--- config.mk ---
export PLATFORM = ihp-sg13g2
export DESIGN_NAME = hls_run_ctrl
export DESIGN_NICKNAME = d
export VERILOG_FILES = /design/src/rtl/hls_run_ctrl_pkg.sv /design/src/rtl/hls_slave_access.sv /design/src/rtl/hls_run_ctrl.sv
export SDC_FILE = /design/constraint.sdc
export NUM_CORES = 1
export LEC_CHECK = 0
export BUFFER_PORTS_ARGS = -buffer_cell sg13g2_buf_1
export CELL_PAD_IN_SITES_DETAIL_PLACEMENT = 1
export CELL_PAD_IN_SITES_GLOBAL_PLACEMENT = 2
export CORE_MARGIN = 20
export CORE_UTILIZATION = 37
export CTS_BUF_LIST = sg13g2_buf_2 sg13g2_buf_4 sg13g2_buf_8
export CTS_CLUSTER_DIAMETER = 150
export CTS_CLUSTER_SIZE = 6
export DETAILED_ROUTE_END_ITERATION = 8
export PLACE_DENSITY = 0.88
export SLEW_MARGIN = 20
export SYNTH_ARGS = -nofsm -noshare
export SYNTH_HDL_FRONTEND = slang
export SYNTH_SLANG_ARGS = --single-unit
export TNS_END_PERCENT = 100
--- constraint.sdc ---
create_clock -name clock -period 4.4 [get_ports clock]
set_input_delay 0.22 -clock clock [delete_from_list [all_inputs] [get_ports clock]]
set_output_delay 0.22 -clock clock [all_outputs]
set_load 0.005 [all_outputs]
--- src/rtl/hls_run_ctrl_pkg.sv ---
// Shared types and constants for the Bambu accelerator run controller.
// Optional run watchdog is enabled with HLS_RUN_TIMEOUT_EN.
package hls_run_ctrl_pkg;

    typedef enum logic [2:0] {
        IDLE,
        LOAD,
        START,
        RUN,
        READ,
        REPORT
    } state_t;

    localparam logic [1:0] ST_OK      = 2'd0;
    localparam logic [1:0] ST_TIMEOUT = 2'd1;

    localparam int WORD_BYTES = 4;
    localparam int WORD_BITS  = 32;

endpackage

--- src/rtl/hls_slave_access.sv ---
// Single-access engine for the accelerator slave port, channel 0 only.
// A request is held until DataRdy is sampled, then dropped the next cycle.
module hls_slave_access
    import hls_run_ctrl_pkg::*;
#(
    parameter int ADDR_W = 10,
    parameter int DATA_W = 64,
    parameter int SIZE_W = 7
) (
    input  logic                   clock,
    input  logic                   reset,
    input  logic                   req,
    input  logic                   we,
    input  logic [ADDR_W-1:0]      addr,
    input  logic [WORD_BITS-1:0]   wdata,
    output logic                   done,
    output logic [WORD_BITS-1:0]   rdata,
    output logic [1:0]             S_oe_ram,
    output logic [1:0]             S_we_ram,
    output logic [2*ADDR_W-1:0]    S_addr_ram,
    output logic [2*DATA_W-1:0]    S_Wdata_ram,
    output logic [2*SIZE_W-1:0]    S_data_ram_size,
    input  logic [2*DATA_W-1:0]    Sout_Rdata_ram,
    input  logic [1:0]             Sout_DataRdy
);

    logic                 active;
    logic                 we_q;
    logic [ADDR_W-1:0]    addr_q;
    logic [WORD_BITS-1:0] wdata_q;
    logic                 unused_bits;

    always_ff @(posedge clock or negedge reset) begin
        if (!reset) begin
            active  <= 1'b0;
            we_q    <= 1'b0;
            addr_q  <= '0;
            wdata_q <= '0;
            done    <= 1'b0;
            rdata   <= '0;
        end else begin
            done <= 1'b0;
            if (!active) begin
                if (req) begin
                    active  <= 1'b1;
                    we_q    <= we;
                    addr_q  <= addr;
                    wdata_q <= we ? wdata : '0;
                end
            end else if (Sout_DataRdy[0]) begin
                active  <= 1'b0;
                we_q    <= 1'b0;
                addr_q  <= '0;
                wdata_q <= '0;
                done    <= 1'b1;
                rdata   <= Sout_Rdata_ram[WORD_BITS-1:0];
            end
        end
    end

    // Channel 1 is never used; its half of every bus stays at zero.
    assign S_oe_ram        = {1'b0, active & ~we_q};
    assign S_we_ram        = {1'b0, active & we_q};
    assign S_addr_ram      = {{ADDR_W{1'b0}}, addr_q};
    assign S_Wdata_ram     = {{(2*DATA_W-WORD_BITS){1'b0}}, wdata_q};
    assign S_data_ram_size = {{SIZE_W{1'b0}},
                              active ? SIZE_W'(WORD_BITS) : {SIZE_W{1'b0}}};

    assign unused_bits = ^{Sout_Rdata_ram[2*DATA_W-1:WORD_BITS],
                           Sout_DataRdy[1]};

endmodule

--- src/rtl/hls_run_ctrl.sv ---
// Load / start / measure / read-back sequencer for a Bambu accelerator.
// Define HLS_RUN_TIMEOUT_EN to enable the cmd_timeout run watchdog.
module hls_run_ctrl
    import hls_run_ctrl_pkg::*;
#(
    parameter int ADDR_W = 10,
    parameter int DATA_W = 64,
    parameter int SIZE_W = 7,
    parameter int CNT_W  = 32
) (
    input  logic                 clock,
    input  logic                 reset,
    input  logic                 cmd_valid,
    output logic                 cmd_ready,
    input  logic [ADDR_W-1:0]    cmd_base_addr,
    input  logic [CNT_W-1:0]     cmd_nwords,
    input  logic [CNT_W-1:0]     cmd_timeout,
    input  logic                 ld_valid,
    output logic                 ld_ready,
    input  logic [31:0]          ld_data,
    output logic                 rd_valid,
    input  logic                 rd_ready,
    output logic [31:0]          rd_data,
    output logic                 acc_start_port,
    input  logic                 acc_done_port,
    output logic [1:0]           S_oe_ram,
    output logic [1:0]           S_we_ram,
    output logic [2*ADDR_W-1:0]  S_addr_ram,
    output logic [2*DATA_W-1:0]  S_Wdata_ram,
    output logic [2*SIZE_W-1:0]  S_data_ram_size,
    input  logic [2*DATA_W-1:0]  Sout_Rdata_ram,
    input  logic [1:0]           Sout_DataRdy,
    output logic                 busy,
    output logic                 status_valid,
    output logic [1:0]           status_code,
    output logic [CNT_W-1:0]     cycle_count
);

    state_t               state;
    logic [ADDR_W-1:0]    base_q;
    logic [CNT_W-1:0]     nwords_q;
    logic [CNT_W-1:0]     i_q;
    logic [CNT_W-1:0]     i_nxt;
    logic [CNT_W-1:0]     counter;
    logic [CNT_W-1:0]     cnt_inc;
    logic                 pending;
    logic                 xfer_req;
    logic                 xfer_we;
    logic                 xfer_done;
    logic [ADDR_W-1:0]    xfer_addr;
    logic [WORD_BITS-1:0] xfer_rdata;

`ifdef HLS_RUN_TIMEOUT_EN
    logic [CNT_W-1:0]     tmo_q;
`else
    logic                 unused_tmo;
    assign unused_tmo = ^cmd_timeout;
`endif

    assign cmd_ready      = (state == IDLE);
    assign busy           = (state != IDLE);
    assign ld_ready       = (state == LOAD) && !pending;
    assign acc_start_port = (state == START);
    assign status_valid   = (state == REPORT);

    assign i_nxt   = i_q + 1'b1;
    assign cnt_inc = (&counter) ? counter : counter + 1'b1;

    // Word address wraps naturally at the slave address width.
    assign xfer_addr = base_q + (ADDR_W'(i_q) << $clog2(WORD_BYTES));
    assign xfer_we   = (state == LOAD);
    assign xfer_req  = ((state == LOAD) && ld_valid && !pending)
                     || ((state == READ) && !pending && !rd_valid);

    hls_slave_access #(
        .ADDR_W (ADDR_W),
        .DATA_W (DATA_W),
        .SIZE_W (SIZE_W)
    ) u_access (
        .clock           (clock),
        .reset           (reset),
        .req             (xfer_req),
        .we              (xfer_we),
        .addr            (xfer_addr),
        .wdata           (ld_data),
        .done            (xfer_done),
        .rdata           (xfer_rdata),
        .S_oe_ram        (S_oe_ram),
        .S_we_ram        (S_we_ram),
        .S_addr_ram      (S_addr_ram),
        .S_Wdata_ram     (S_Wdata_ram),
        .S_data_ram_size (S_data_ram_size),
        .Sout_Rdata_ram  (Sout_Rdata_ram),
        .Sout_DataRdy    (Sout_DataRdy)
    );

    always_ff @(posedge clock or negedge reset) begin
        if (!reset) begin
            state       <= IDLE;
            base_q      <= '0;
            nwords_q    <= '0;
            i_q         <= '0;
            counter     <= '0;
            pending     <= 1'b0;
            rd_valid    <= 1'b0;
            rd_data     <= '0;
            status_code <= ST_OK;
            cycle_count <= '0;
`ifdef HLS_RUN_TIMEOUT_EN
            tmo_q       <= '0;
`endif
        end else begin
            unique case (state)
                IDLE: begin
                    if (cmd_valid) begin
                        base_q   <= cmd_base_addr;
                        nwords_q <= cmd_nwords;
                        i_q      <= '0;
`ifdef HLS_RUN_TIMEOUT_EN
                        tmo_q    <= cmd_timeout;
`endif
                        state    <= (cmd_nwords == '0) ? START : LOAD;
                    end
                end
                LOAD: begin
                    if (xfer_req) begin
                        pending <= 1'b1;
                    end
                    if (xfer_done) begin
                        pending <= 1'b0;
                        i_q     <= i_nxt;
                        if (i_nxt == nwords_q) begin
                            state <= START;
                        end
                    end
                end
                START: begin
                    counter <= '0;
                    state   <= RUN;
                end
                RUN: begin
                    counter <= cnt_inc;
                    if (acc_done_port) begin
                        cycle_count <= cnt_inc;
                        status_code <= ST_OK;
                        i_q         <= '0;
                        state       <= (nwords_q != '0) ? READ : REPORT;
                    end
`ifdef HLS_RUN_TIMEOUT_EN
                    else if (tmo_q != '0 && cnt_inc == tmo_q) begin
                        cycle_count <= tmo_q;
                        status_code <= ST_TIMEOUT;
                        state       <= REPORT;
                    end
`endif
                end
                READ: begin
                    if (xfer_req) begin
                        pending <= 1'b1;
                    end
                    if (xfer_done) begin
                        pending  <= 1'b0;
                        rd_valid <= 1'b1;
                        rd_data  <= xfer_rdata;
                    end
                    if (rd_valid && rd_ready) begin
                        rd_valid <= 1'b0;
                        i_q      <= i_nxt;
                        if (i_nxt == nwords_q) begin
                            state <= REPORT;
                        end
                    end
                end
                REPORT: begin
                    state <= IDLE;
                end
                default: begin
                    state <= IDLE;
                end
            endcase
        end
    end

endmodule

==> results of run 1 <==
[state kept, by name (all words and copies together), names as in the netlist, 3 cells and up]
register / count
rd_data: 32
nwords_q: 32
cycle_count: 32
u_access.wdata_q: 32
i_q: 32
u_access.addr_q: 10
base_q: 10
u_access.rdata: 32
counter: 32
state: 3
[metal layers]
layer	wire [µm]	GRT usage, %
Metal2	33500	22.6
Metal5	40	0
Metal4	1000	0.0823
Metal3	23600	12.4
[cell usage in the layout, fill, tap and decap left out, types with 10 or more instances in the layout]
cell / netlist / layout
a21o_1: 39 / 39
a21oi_1: 97 / 97
a22oi_1: 48 / 48
and2_1: 23 / 23
and3_1: 10 / 10
and4_1: 12 / 12
buf_1: 218 / 356
buf_8: 6 / 57
dfrbpq_1: 252 / 252
inv_1: 84 / 84
mux2_1: 123 / 123
nand2_1: 59 / 59
nand2b_1: 18 / 18
nand3_1: 48 / 48
nand3b_1: 10 / 10
nand4_1: 30 / 30
nor2_1: 56 / 56
nor3_1: 28 / 28
nor4_1: 27 / 27
o21ai_1: 108 / 108
tielo: 1 / 123
xnor2_1: 49 / 49
xor2_1: 17 / 17
[logic make-up (layout without fill, tap and decap cells)]
family          Yosys count  count (layout)  synth area share, %
flops                   252             252                 50.6
buf+inv                 337             497                 10.2
other cells               1             123               0.0298
xor+xnor                 66              66                 3.93
mux                     123             123                 9.15
simple gates            354             354                 14.0
compound gates          297             297                 12.1
[cell type report]
cell class,instances,area share [%]
sequential,252,45.4
timing repair buffer,356,9.51
multi-input combinational,840,35.1
inverter,84,1.68
clock buffer,57,4.95
tie,123,3.29
[worst paths after layout]
kind | startpoint | end | cells past startpoint
worst max-delay path | counter[0]$_DFFE_PN0P_ | cycle_count[15]$_DFFE_PN0P_ | 10
worst min-delay path | Sout_DataRdy[0] | u_access.active$_DFF_PN0_ | 2
worst max register to register | counter[0]$_DFFE_PN0P_ | cycle_count[15]$_DFFE_PN0P_ | 10
worst min register to register | cycle_count[9]$_DFFE_PN0P_ | cycle_count[9]$_DFFE_PN0P_ | 2
max in group asynchronous | reset | cycle_count[25]$_DFFE_PN0P_ | 6
min in group asynchronous | reset | base_q[5]$_DFFE_PN0P_ | 1
[cell usage after synthesis]
master	count	share of area, %
dfrbpq_1	252	51
buf_1	218	6.5
mux2_1	123	9.2
o21ai_1	108	4.0
a21oi_1	97	3.6
inv_1	84	1.9
nand2_1	59	1.8
nor2_1	56	1.7
xnor2_1	49	2.9
a22oi_1	48	2.1
nand3_1	48	1.8
a21o_1	39	2.0
nand4_1	30	1.3
nor3_1	28	1.0
nor4_1	27	1.2
and2_1	23	0.86
buf_2	21	0.78
nand2b_1	18	0.67
xor2_1	17	1.0
and4_1	12	0.71
and3_1	10	0.52
nand3b_1	10	0.52
nor4_2	9	0.80
buf_4	8	0.48
nor2b_1	8	0.30
buf_8	6	0.58
a221oi_1	5	0.30
or2_1	5	0.19
or3_1	3	0.16
nand2_2	2	0.089
nor2_2	2	0.089
nor3_2	2	0.13
or4_1	2	0.12
tielo	1	0.030
[power by group through the flow]
| stage | registers [mW] | clock network, mW | logic [mW] |
|---|---|---|---|
| 6_report | 3.75 | 1.58 | 1.24 |
| 5_1_grt | 3.79 | 1.69 | 1.38 |
| 4_1_cts | 3.76 | 1.60 | 1.24 |
| 3_5_place_dp | 3.79 | 0 | 1.23 |
| 3_3_place_gp | 3.78 | 0 | 1.19 |
| 2_1_floorplan | 3.66 | 0 | 0.927 |
[per-stage QoR]
stage	setup WS [ps]	instance area, µm²	instances	hold slack [ps]	util, %
after detailed placement	1680	25800	1655	276	39.8
after global routing	1410	27200	1712	69.7	41.8
after global placement	1730	25800	1655	276	39.8
final	1670	27200	1712	102	41.8
after CTS	1650	27200	1712	68.1	41.8
after floorplan	2720	25300	1552	268	-
[worst max-delay path, cell delays in order (launching register included)]
cell and delay (ps):
dfrbpq_1 250, and4_1 280, nand4_1 430, nor4_2 320, nand4_1 350, nand2b_1 230, buf_1 190, buf_1 180
buf_1 180, a21oi_1 110, a21o_1 90
==> summary.md, run 1 <==
| Metric | Value |
|---|---|
| Status | `complete, no violations` |
| Synth Instances | `1430` |
| Worst skew pair latency | `300 ps` |
| FF/Latch Area | `12300 µm²` |
| Int Pwr | `5.00 mW` |
| DR vias | `10700` |
| Htree depth | `3` |
| Clock power frac | `24.0%` |
| CP required | `4570 ps` |
| CTS sink count | `252` |
| TritonCTS clock tree | `built` |
| RSZ-0062 raised after global routing | `no` |
| Initial antenna violation count | `0` |
| Crit path DAT | `2900 ps` |
| Total GRT Usage | `8.48%` |
| Type of the tightest min-delay check | `in -> reg` |
| Die span in x | `297 µm` |
| Row Count | `67` |
| Root Driver | `buf_8` |
| Gr ovfl total | `0` |
| Peak VDD IR | `4.45 mV` |
| Fmax | `0.366 GHz` |
| CP Capture Type | `flip-flop` |
| Max Fanout on Critical Path | `8` |
| Synthesized cell area | `24400 µm²` |
| Synth-to-layout area growth | `11.4%` |
| Starting Density | `37.6%` |
| Nets@finish | `1950` |
| Final Max Slew Viols | `0` |
| Hold_buf cts | `0` |
| Vias per cell | `6.24` |
| # port buffers | `227` |
| Combinational power share | `18.8%` |
| WL/cell | `34.0 µm` |
| Max-fanout violation count | `0` |
| Static Leak | `2340 nW` |
| Setup Viol. Count Final | `0` |
| Largest net degree at the start of global routing | `9` |
| GPL Wtd Cong | `0.529` |
| Switching share of power | `23.8%` |
| Die area | `88000 µm²` |
| R2R Setup Slk | `1670 ps` |
| Multi-input gate area | `9540 µm²` |
| Post-DP HPWL | `47100 µm` |
| First-pass GRT wire length | `87500 µm` |
| Final worst path period share | `62.0%` |
| YS warnings | `1` |
| Postcts setup bufs | `0` |
| Sequential share of power | `57.2%` |
| Setup Skew | `14.3 ps` |
| Final Hold Viols | `0` |
| Clk buf depth | `3` |
| PD cells | `242 nW/µm²` |
| Post-route DRC | `0` |
| Worst setup SP type | `flip-flop` |
| Post-route ant nets | `0` |
| # diodes | `0` |
| Layout cell share with drive strength beyond 1 | `4.21%` |
| Core ar. | `64900 µm²` |
| Sw Pwr | `1.56 mW` |
| DRT Pass-1 Iters | `4` |
| Total Wirelength | `58100 µm` |
| Max cap viols | `0` |
| Worst-Margin Slew | `770 ps` |
| Distinct cells, synth | `34` |
| Register clock-pin slew on the reported worst setup and hold paths | `30 ps` |
| Synth Register Bits | `252` |
| Crit path kind | `reg -> reg` |
| Number of tap instances | `0` |
| Fillers | `4463` |
| Design Power | `6.57 mW` |
| Synth Area per Inst | `17.1 µm²` |
| Setup tns final | `0 ps` |
| Max-slew headroom | `69.3%` |
| Die Ht | `297 µm` |
| IO Pins | `480` |
| Vias in the first global route | `11400` |
| Minimum clock period | `2730 ps` |
| CTS resizes | `0` |
| Total CTS buffers | `51` |
| Post-synthesis sequential area ratio | `50.6%` |
| Starting DRC count in detailed routing | `507` |
(Power assumes the default switching activity.)
==> run 2, diff against run 1 <==
--- a/config.mk
+++ b/config.mk
@@ -9,12 +9,12 @@
 export CELL_PAD_IN_SITES_DETAIL_PLACEMENT = 1
 export CELL_PAD_IN_SITES_GLOBAL_PLACEMENT = 2
 export CORE_MARGIN = 20
-export CORE_UTILIZATION = 37
+export CORE_UTILIZATION = 31
 export CTS_BUF_LIST = sg13g2_buf_2 sg13g2_buf_4 sg13g2_buf_8
 export CTS_CLUSTER_DIAMETER = 150
 export CTS_CLUSTER_SIZE = 6
 export DETAILED_ROUTE_END_ITERATION = 8
-export PLACE_DENSITY = 0.88
+export PLACE_DENSITY = 0.78
 export SLEW_MARGIN = 20
 export SYNTH_ARGS = -nofsm -noshare
 export SYNTH_HDL_FRONTEND = slang
==> constraint.sdc (replaced) <==
create_clock -name clock -period 2.4 [get_ports clock]
set_input_delay 0.12 -clock clock [delete_from_list [all_inputs] [get_ports clock]]
set_output_delay 0.12 -clock clock [all_outputs]
set_load 0.005 [all_outputs]
==> summary.md, run 2 (synthesis results as in run 1) <==
| Metric | Value |
|---|---|
| Status | `complete, no violations` |
| Post-route DRC | `0` |
| R2R Setup Slk | `200 ps` |
| Critical hold path startpoint | `cmd_nwords[21]` |
| CTS resizes | `0` |
| RSZ-0062 raised after global routing | `no` |
| Initial antenna violation count | `0` |
| Sequential share of power | `56.5%` |
| Post-DP HPWL | `48800 µm` |
| Final Max Slew Viols | `0` |
| Final worst path period share | `91.7%` |
| PD cells | `424 nW/µm²` |
| CTS sink count | `252` |
| Worst setup SP type | `flip-flop` |
| Clock power frac | `24.0%` |
| Nets@finish | `2066` |
| Setup Skew | `10.4 ps` |
| Synth-to-layout area growth | `18.6%` |
| Peak VDD IR | `5.13 mV` |
| Register clock-pin slew on the reported worst setup and hold paths | `30 ps` |
| Design Power | `12.3 mW` |
| TritonCTS clock tree | `built` |
| WHS Path Cells | `2` |
| Gr ovfl total | `0` |
| Post-Place Cell Area | `26100 µm²` |
| Worst hold endpoint | `nwords_q[21]$_DFFE_PN0P_` |
| IO Pins | `480` |
| Starting Density | `31.6%` |
| Sw Pwr | `2.98 mW` |
| Core ar. | `77200 µm²` |
| First-pass GRT wire length | `92300 µm` |
| Max cap viols | `0` |
| Setup Viol. Count Final | `0` |
| Postcts setup bufs | `0` |
| Static Leak | `3020 nW` |
| Htree depth | `3` |
| Total CTS buffers | `51` |
| Int Pwr | `9.27 mW` |
| Die area | `103000 µm²` |
| Fmax | `0.454 GHz` |
| Die span in x | `320 µm` |
| Root Driver | `buf_8` |
| DRT Pass-1 Iters | `5` |
| Type of the tightest min-delay check | `in -> reg` |
| Post-route ant nets | `0` |
| Worst reg2reg startpoint | `i_q[5]$_DFFE_PN0P_` |
| Die Ht | `320 µm` |
| Starting DRC count in detailed routing | `518` |
| Row Count | `73` |
| Vias in the first global route | `11800` |
| Crit path kind | `reg -> reg` |
| CP Capture Type | `flip-flop` |
| Hold_buf cts | `86` |
| Minimum clock period | `2200 ps` |
| Vias per cell | `6.09` |
| Crit path DAT | `2370 ps` |
| Most common cell after layout, fill and taps aside | `buf_1` |
| Fillers | `5371` |
| Number of tap instances | `0` |
| # diodes | `0` |
| Layout cell share with drive strength beyond 1 | `4.87%` |
| Worst skew pair latency | `300 ps` |
| Setup tns final | `0 ps` |
| Final instance area | `28900 µm²` |
| R2R depth | `8` |
| Final Hold Viols | `0` |
| Commonest cells after routing, fill and taps aside | `364 x buf_1, 252 x dfrbpq_1, 123 x mux2_1, 123 x tielo, 108 x o21ai_1` |
| Max Fanout on Critical Path | `7` |
| Max-slew headroom | `81.4%` |
| Switching share of power | `24.3%` |
| DR vias | `11100` |
| # port buffers | `227` |
| Worst-Margin Slew | `467 ps` |
| Max-fanout violation count | `0` |
| WL/cell | `34.2 µm` |
| CP required | `2570 ps` |
| GPL Wtd Cong | `0.536` |
| Total GRT Usage | `7.82%` |
| R2R Path End | `state[1]$_DFFE_PN0P_` |
| Largest net degree at the start of global routing | `9` |
| Clk buf depth | `3` |
| Total Wirelength | `62500 µm` |
| Combinational power share | `19.5%` |
==> run 2: layout make-up <==
| type | count | area, µm² | share of cell area (%) |
|---|---|---|---|
| multi-input cells | 840 | 9540 | 33.0 |
| inverters | 84 | 457 | 1.58 |
| clock buffers | 57 | 1340 | 4.65 |
| tie cells | 123 | 893 | 3.09 |
| flip-flops and latches | 252 | 12300 | 42.7 |
| repair buffers | 472 | 4330 | 15.0 |
==> run 2: critical path, stage by stage (launching register included) <==
cell and delay (ps):
dfrbpq_1 250, nand4_1 380, buf_1 210, nor4_1 350, xnor2_1 150, or3_1 170, nor4_2 270, nand4_1 170
a22oi_1 110
==> run 2: metal layers <==
| layer | up-vias | global-route usage (%) | wire length (µm) |
|---|---|---|---|
| Metal1 | 5677 | - | - |
| Metal2 | 5303 | 21.0 | 36400 |
| Metal3 | 143 | 11.3 | 25200 |
| Metal4 | 2 | 0.0707 | 965 |
| Metal5 | - | 0 | 4 |
==> run 2: power groups by stage <==
stage / registers (mW) / clock network [mW] / logic, mW
floorplan: 6.70 / 0 / 1.70
global placement: 6.97 / 0 / 2.24
detailed placement: 6.99 / 0 / 2.28
CTS: 6.94 / 2.98 / 2.39
global route: 6.99 / 3.14 / 2.67
finish: 6.93 / 2.94 / 2.39
==> run 2: worst max path at each step <==
stage                                   from                   end  slack, ps  cells after the start
after floorplan           i_q[2]$_DFFE_PN0P_  state[1]$_DFFE_PN0P_        720                     10
after global placement    i_q[5]$_DFFE_PN0P_  state[1]$_DFFE_PN0P_        320                      8
after detailed placement  i_q[5]$_DFFE_PN0P_  state[1]$_DFFE_PN0P_        290                      9
after CTS                 i_q[5]$_DFFE_PN0P_  state[1]$_DFFE_PN0P_        270                      9
after global routing      i_q[5]$_DFFE_PN0P_  state[1]$_DFFE_PN0P_         40                      8
final                     i_q[5]$_DFFE_PN0P_  state[1]$_DFFE_PN0P_        200                      8
==> run 2: per-stage QoR <==
step                instances  utilization [%]  worst slack, ps  hold slack (ps)
floorplan                1552                -              724              202
global route             1828             37.4             39.4            0.102
global placement         1680             33.8              320              278
CTS                      1823             37.3              274             1.40
detailed placement       1680             33.8              290              281
finish                   1828             37.4              199             31.0
==> run 3, diff against run 2 <==
--- a/config.mk
+++ b/config.mk
@@ -5,16 +5,17 @@
 export SDC_FILE = /design/constraint.sdc
 export NUM_CORES = 1
 export LEC_CHECK = 0
+export ABC_AREA = 1
 export BUFFER_PORTS_ARGS = -buffer_cell sg13g2_buf_1
 export CELL_PAD_IN_SITES_DETAIL_PLACEMENT = 1
 export CELL_PAD_IN_SITES_GLOBAL_PLACEMENT = 2
 export CORE_MARGIN = 20
-export CORE_UTILIZATION = 31
+export CORE_UTILIZATION = 29
 export CTS_BUF_LIST = sg13g2_buf_2 sg13g2_buf_4 sg13g2_buf_8
-export CTS_CLUSTER_DIAMETER = 150
+export CTS_CLUSTER_DIAMETER = 100
 export CTS_CLUSTER_SIZE = 6
 export DETAILED_ROUTE_END_ITERATION = 8
-export PLACE_DENSITY = 0.78
+export PLACE_DENSITY = 0.77
 export SLEW_MARGIN = 20
 export SYNTH_ARGS = -nofsm -noshare
 export SYNTH_HDL_FRONTEND = slang
==> summary.md, run 3 <==
| Metric | Value |
|---|---|
| Starting DRC count in detailed routing | `383` |
| Worst reg2reg startpoint | `counter[1]$_DFFE_PN0P_` |
| YS warnings | `1` |
| Post-synthesis sequential area ratio | `55.1%` |
| Final Max Slew Viols | `0` |
| Type of the tightest min-delay check | `in -> reg` |
| Fmax | `0.325 GHz` |
| Status | `finished, violations left` |
| Worst setup SP type | `flip-flop` |
| Synth-to-layout area growth | `31.2%` |
| Synth Flop Type | `dfrbpq_1` |
| Routed wl Metal3 | `25700 µm` |
| Synth Register Bits | `252` |
| Synth Instances | `1410` |
| Setup Viol. Count Final | `69` |
| PD cells | `453 nW/µm²` |
| DRT Pass-1 Iters | `4` |
| Die Ht | `318 µm` |
| Worst hold endpoint | `nwords_q[8]$_DFFE_PN0P_` |
| Die span in x | `318 µm` |
| Vias in the first global route | `11900` |
| Synth top cells by count | `252 x dfrbpq_1, 247 x nand2_1, 177 x inv_1` |
| Area contributors post-synth | `dfrbpq_1 55%, nand2_1 8.0%, o21ai_1 6.4%, buf_1 5.5%, mux2_1 5.5%` |
| Root Driver | `buf_8` |
| Post-route DRC | `0` |
| IO Pins | `480` |
| Distinct cells, synth | `31` |
| GPL Wtd Cong | `0.617` |
| Max-fanout violation count | `0` |
| Routing usage on Metal3 | `11.7%` |
| CP Capture Type | `flip-flop` |
| Slowest stage delay, CP | `190 ps` |
| Clock power frac | `22.4%` |
| Vias per cell | `5.27` |
| WHS Path Cells | `3` |
| Clk buf depth | `3` |
| Gr ovfl total | `0` |
| Nets@finish | `2329` |
| DR vias | `11000` |
| Minimum clock period | `3080 ps` |
| Max-slew headroom | `84.3%` |
| Worst skew pair latency | `310 ps` |
| CP most frequent cell | `buf_1` |
| TritonCTS clock tree | `built` |
| Most common cell in the netlist | `dfrbpq_1` |
| Most common cell after layout, fill and taps aside | `buf_1` |
| Failing checks | `setup timing` |
| Final instance area | `29400 µm²` |
| Post-route ant nets | `0` |
| # diodes | `0` |
| Fillers | `5446` |
| Cell taking the most area after synthesis | `dfrbpq_1` |
| Critical hold path startpoint | `cmd_nwords[8]` |
| Area share of the largest cell type after synthesis | `55.1%` |
| Total GRT Usage | `7.51%` |
| Layout cell share with drive strength beyond 1 | `8.46%` |
| Commonest cells after routing, fill and taps aside | `561 x buf_1, 249 x dfrbpq_1, 217 x nand2_1` |
| Combinational power share | `19.4%` |
| Synth Area per Inst | `15.9 µm²` |
| Switching share of power | `23.7%` |
| Total Wirelength | `59600 µm` |
| Metal2 WL | `33300 µm` |
| Final worst path period share | `128%` |
| Multi-input gate area | `7840 µm²` |
| Int Pwr | `10.1 mW` |
| Routing usage on Metal4 | `0.0251%` |
| Peak VDD IR | `7.46 mV` |
| Final Hold Viols | `0` |
| Largest net degree at the start of global routing | `9` |
| WL/cell | `28.5 µm` |
| Die area | `101000 µm²` |
| Worst-Margin Slew | `394 ps` |
| Max Fanout on Critical Path | `2` |
| Grt peak-use layer | `Metal2` |
| Metal4 WL | `589 µm` |
| R2R depth | `38` |
| CTS sink count | `252` |
| # port buffers | `227` |
| Post-Place Cell Area | `25200 µm²` |
| Static Leak | `2830 nW` |
| CP required | `2570 ps` |
| Number of tap instances | `0` |
| Metal2 Use GR | `19.1%` |
| Post-DP HPWL | `44000 µm` |
| Sequential share of power | `58.2%` |
| Initial antenna violation count | `0` |
| Register clock-pin slew on the reported worst setup and hold paths | `30 ps` |
| Crit path DAT | `3250 ps` |
| R2R Setup Slk | `-680 ps` |
| Slowest CP cell | `dfrbpq_2` |
| R2R Path End | `counter[11]$_DFFE_PN0P_` |
| Crit path kind | `reg -> reg` |
| Sw Pwr | `3.16 mW` |
| Row Count | `72` |
| FF/Latch Area | `12400 µm²` |
| Starting Density | `29.7%` |
| Htree depth | `3` |
| Total CTS buffers | `52` |
| Synthesized cell area | `22400 µm²` |
| Core ar. | `75500 µm²` |
| Setup Skew | `13.6 ps` |
| Setup ws final | `-675 ps` |
| First-pass GRT wire length | `89000 µm` |
| RSZ-0062 raised after global routing | `yes` |
| Max cap viols | `0` |
| Hold WS | `33.7 ps` |
==> run 3: cell types whose count changed after synthesis, sizes merged, moves of 41 or more <==
cell,delta
mux2,-55
o21ai,+51
inv,+94
a21oi,-41
a22oi,-47
nor2,+61
nand2,+203
buf,-75
==> run 3: repair_timing <==
action                                 in CTS  in global routing
gates resized for setup                    27                 43
setup endpoints to repair                  69                 75
hold buffers                               92                  1
setup buffers                             117                 46
endpoints found under the hold margin      92                  1
pin swaps                                  17                 39
==> run 3: cells by family after synthesis <==
logic type	synth area share, %
simple gates	16.8
buf+inv	10.7
flops	55.1
compound gates	9.27
mux	5.50
xor+xnor	2.65
other cells	0.0324
==> run 3: area by class of cell <==
cell class / instances / share of cell area, %
Clock inverter: 2 / 0.0432
Inverter: 178 / 3.36
Sequential cell: 252 / 42.0
Timing Repair Buffer: 679 / 20.3
Clock buffer: 58 / 4.65
Tie cell: 123 / 3.04
Multi-Input combinational cell: 801 / 26.6
==> run 3: metrics by stage <==
stage                     setup WS, ps  power (mW)  TNS (ps)  utilization, %  instances
after global placement            -264        10.2    -10570            33.4       1802
after detailed placement          -385        10.3    -18330            33.4       1802
after floorplan                   -295        9.16    -15090               -       1532
after global routing              -974        14.0    -55950            38.9       2093
final                             -675        13.3    -35300            38.9       2093
after CTS                         -354        13.4    -17690            38.4       2066
==> run 3: power groups by stage <==
stage / Clock [mW] / Combinational, mW / Sequential, mW
floorplan: 0 / 1.48 / 7.67
global placement: 0 / 2.43 / 7.75
detailed placement: 0 / 2.48 / 7.79
CTS: 3.03 / 2.60 / 7.75
global route: 3.21 / 2.93 / 7.84
finish: 2.99 / 2.58 / 7.74
==> run 3: worst max-delay path by stage <==
stage	from	to	slack, ps
after floorplan	counter[0]$_DFFE_PN0P_	counter[27]$_DFFE_PN0P_	-300
after global placement	i_q[0]$_DFFE_PN0P_	state[0]$_DFFE_PN0P_	-260
after detailed placement	i_q[0]$_DFFE_PN0P_	state[0]$_DFFE_PN0P_	-390
after CTS	i_q[3]$_DFFE_PN0P_	state[0]$_DFFE_PN0P_	-350
after global routing	counter[0]$_DFFE_PN0P_	counter[11]$_DFFE_PN0P_	-970
final	counter[1]$_DFFE_PN0P_	counter[11]$_DFFE_PN0P_	-680
==> run 3: layer usage <==
metal | share of wire [%] | vias up
Metal5 | 0 | -
Metal1 | - | 5828
Metal4 | 0.99 | 0
Metal2 | 56 | 5122
Metal3 | 43 | 83
==> run 3: worst max-delay path, delay by kind of cell, from the launching register on <==
family	cells	cell delay, ps
buffers and inverters	25	1680
AND/OR/NAND/NOR	11	880
flip-flops	1	190
AO/OA/AOI/OAI	2	190
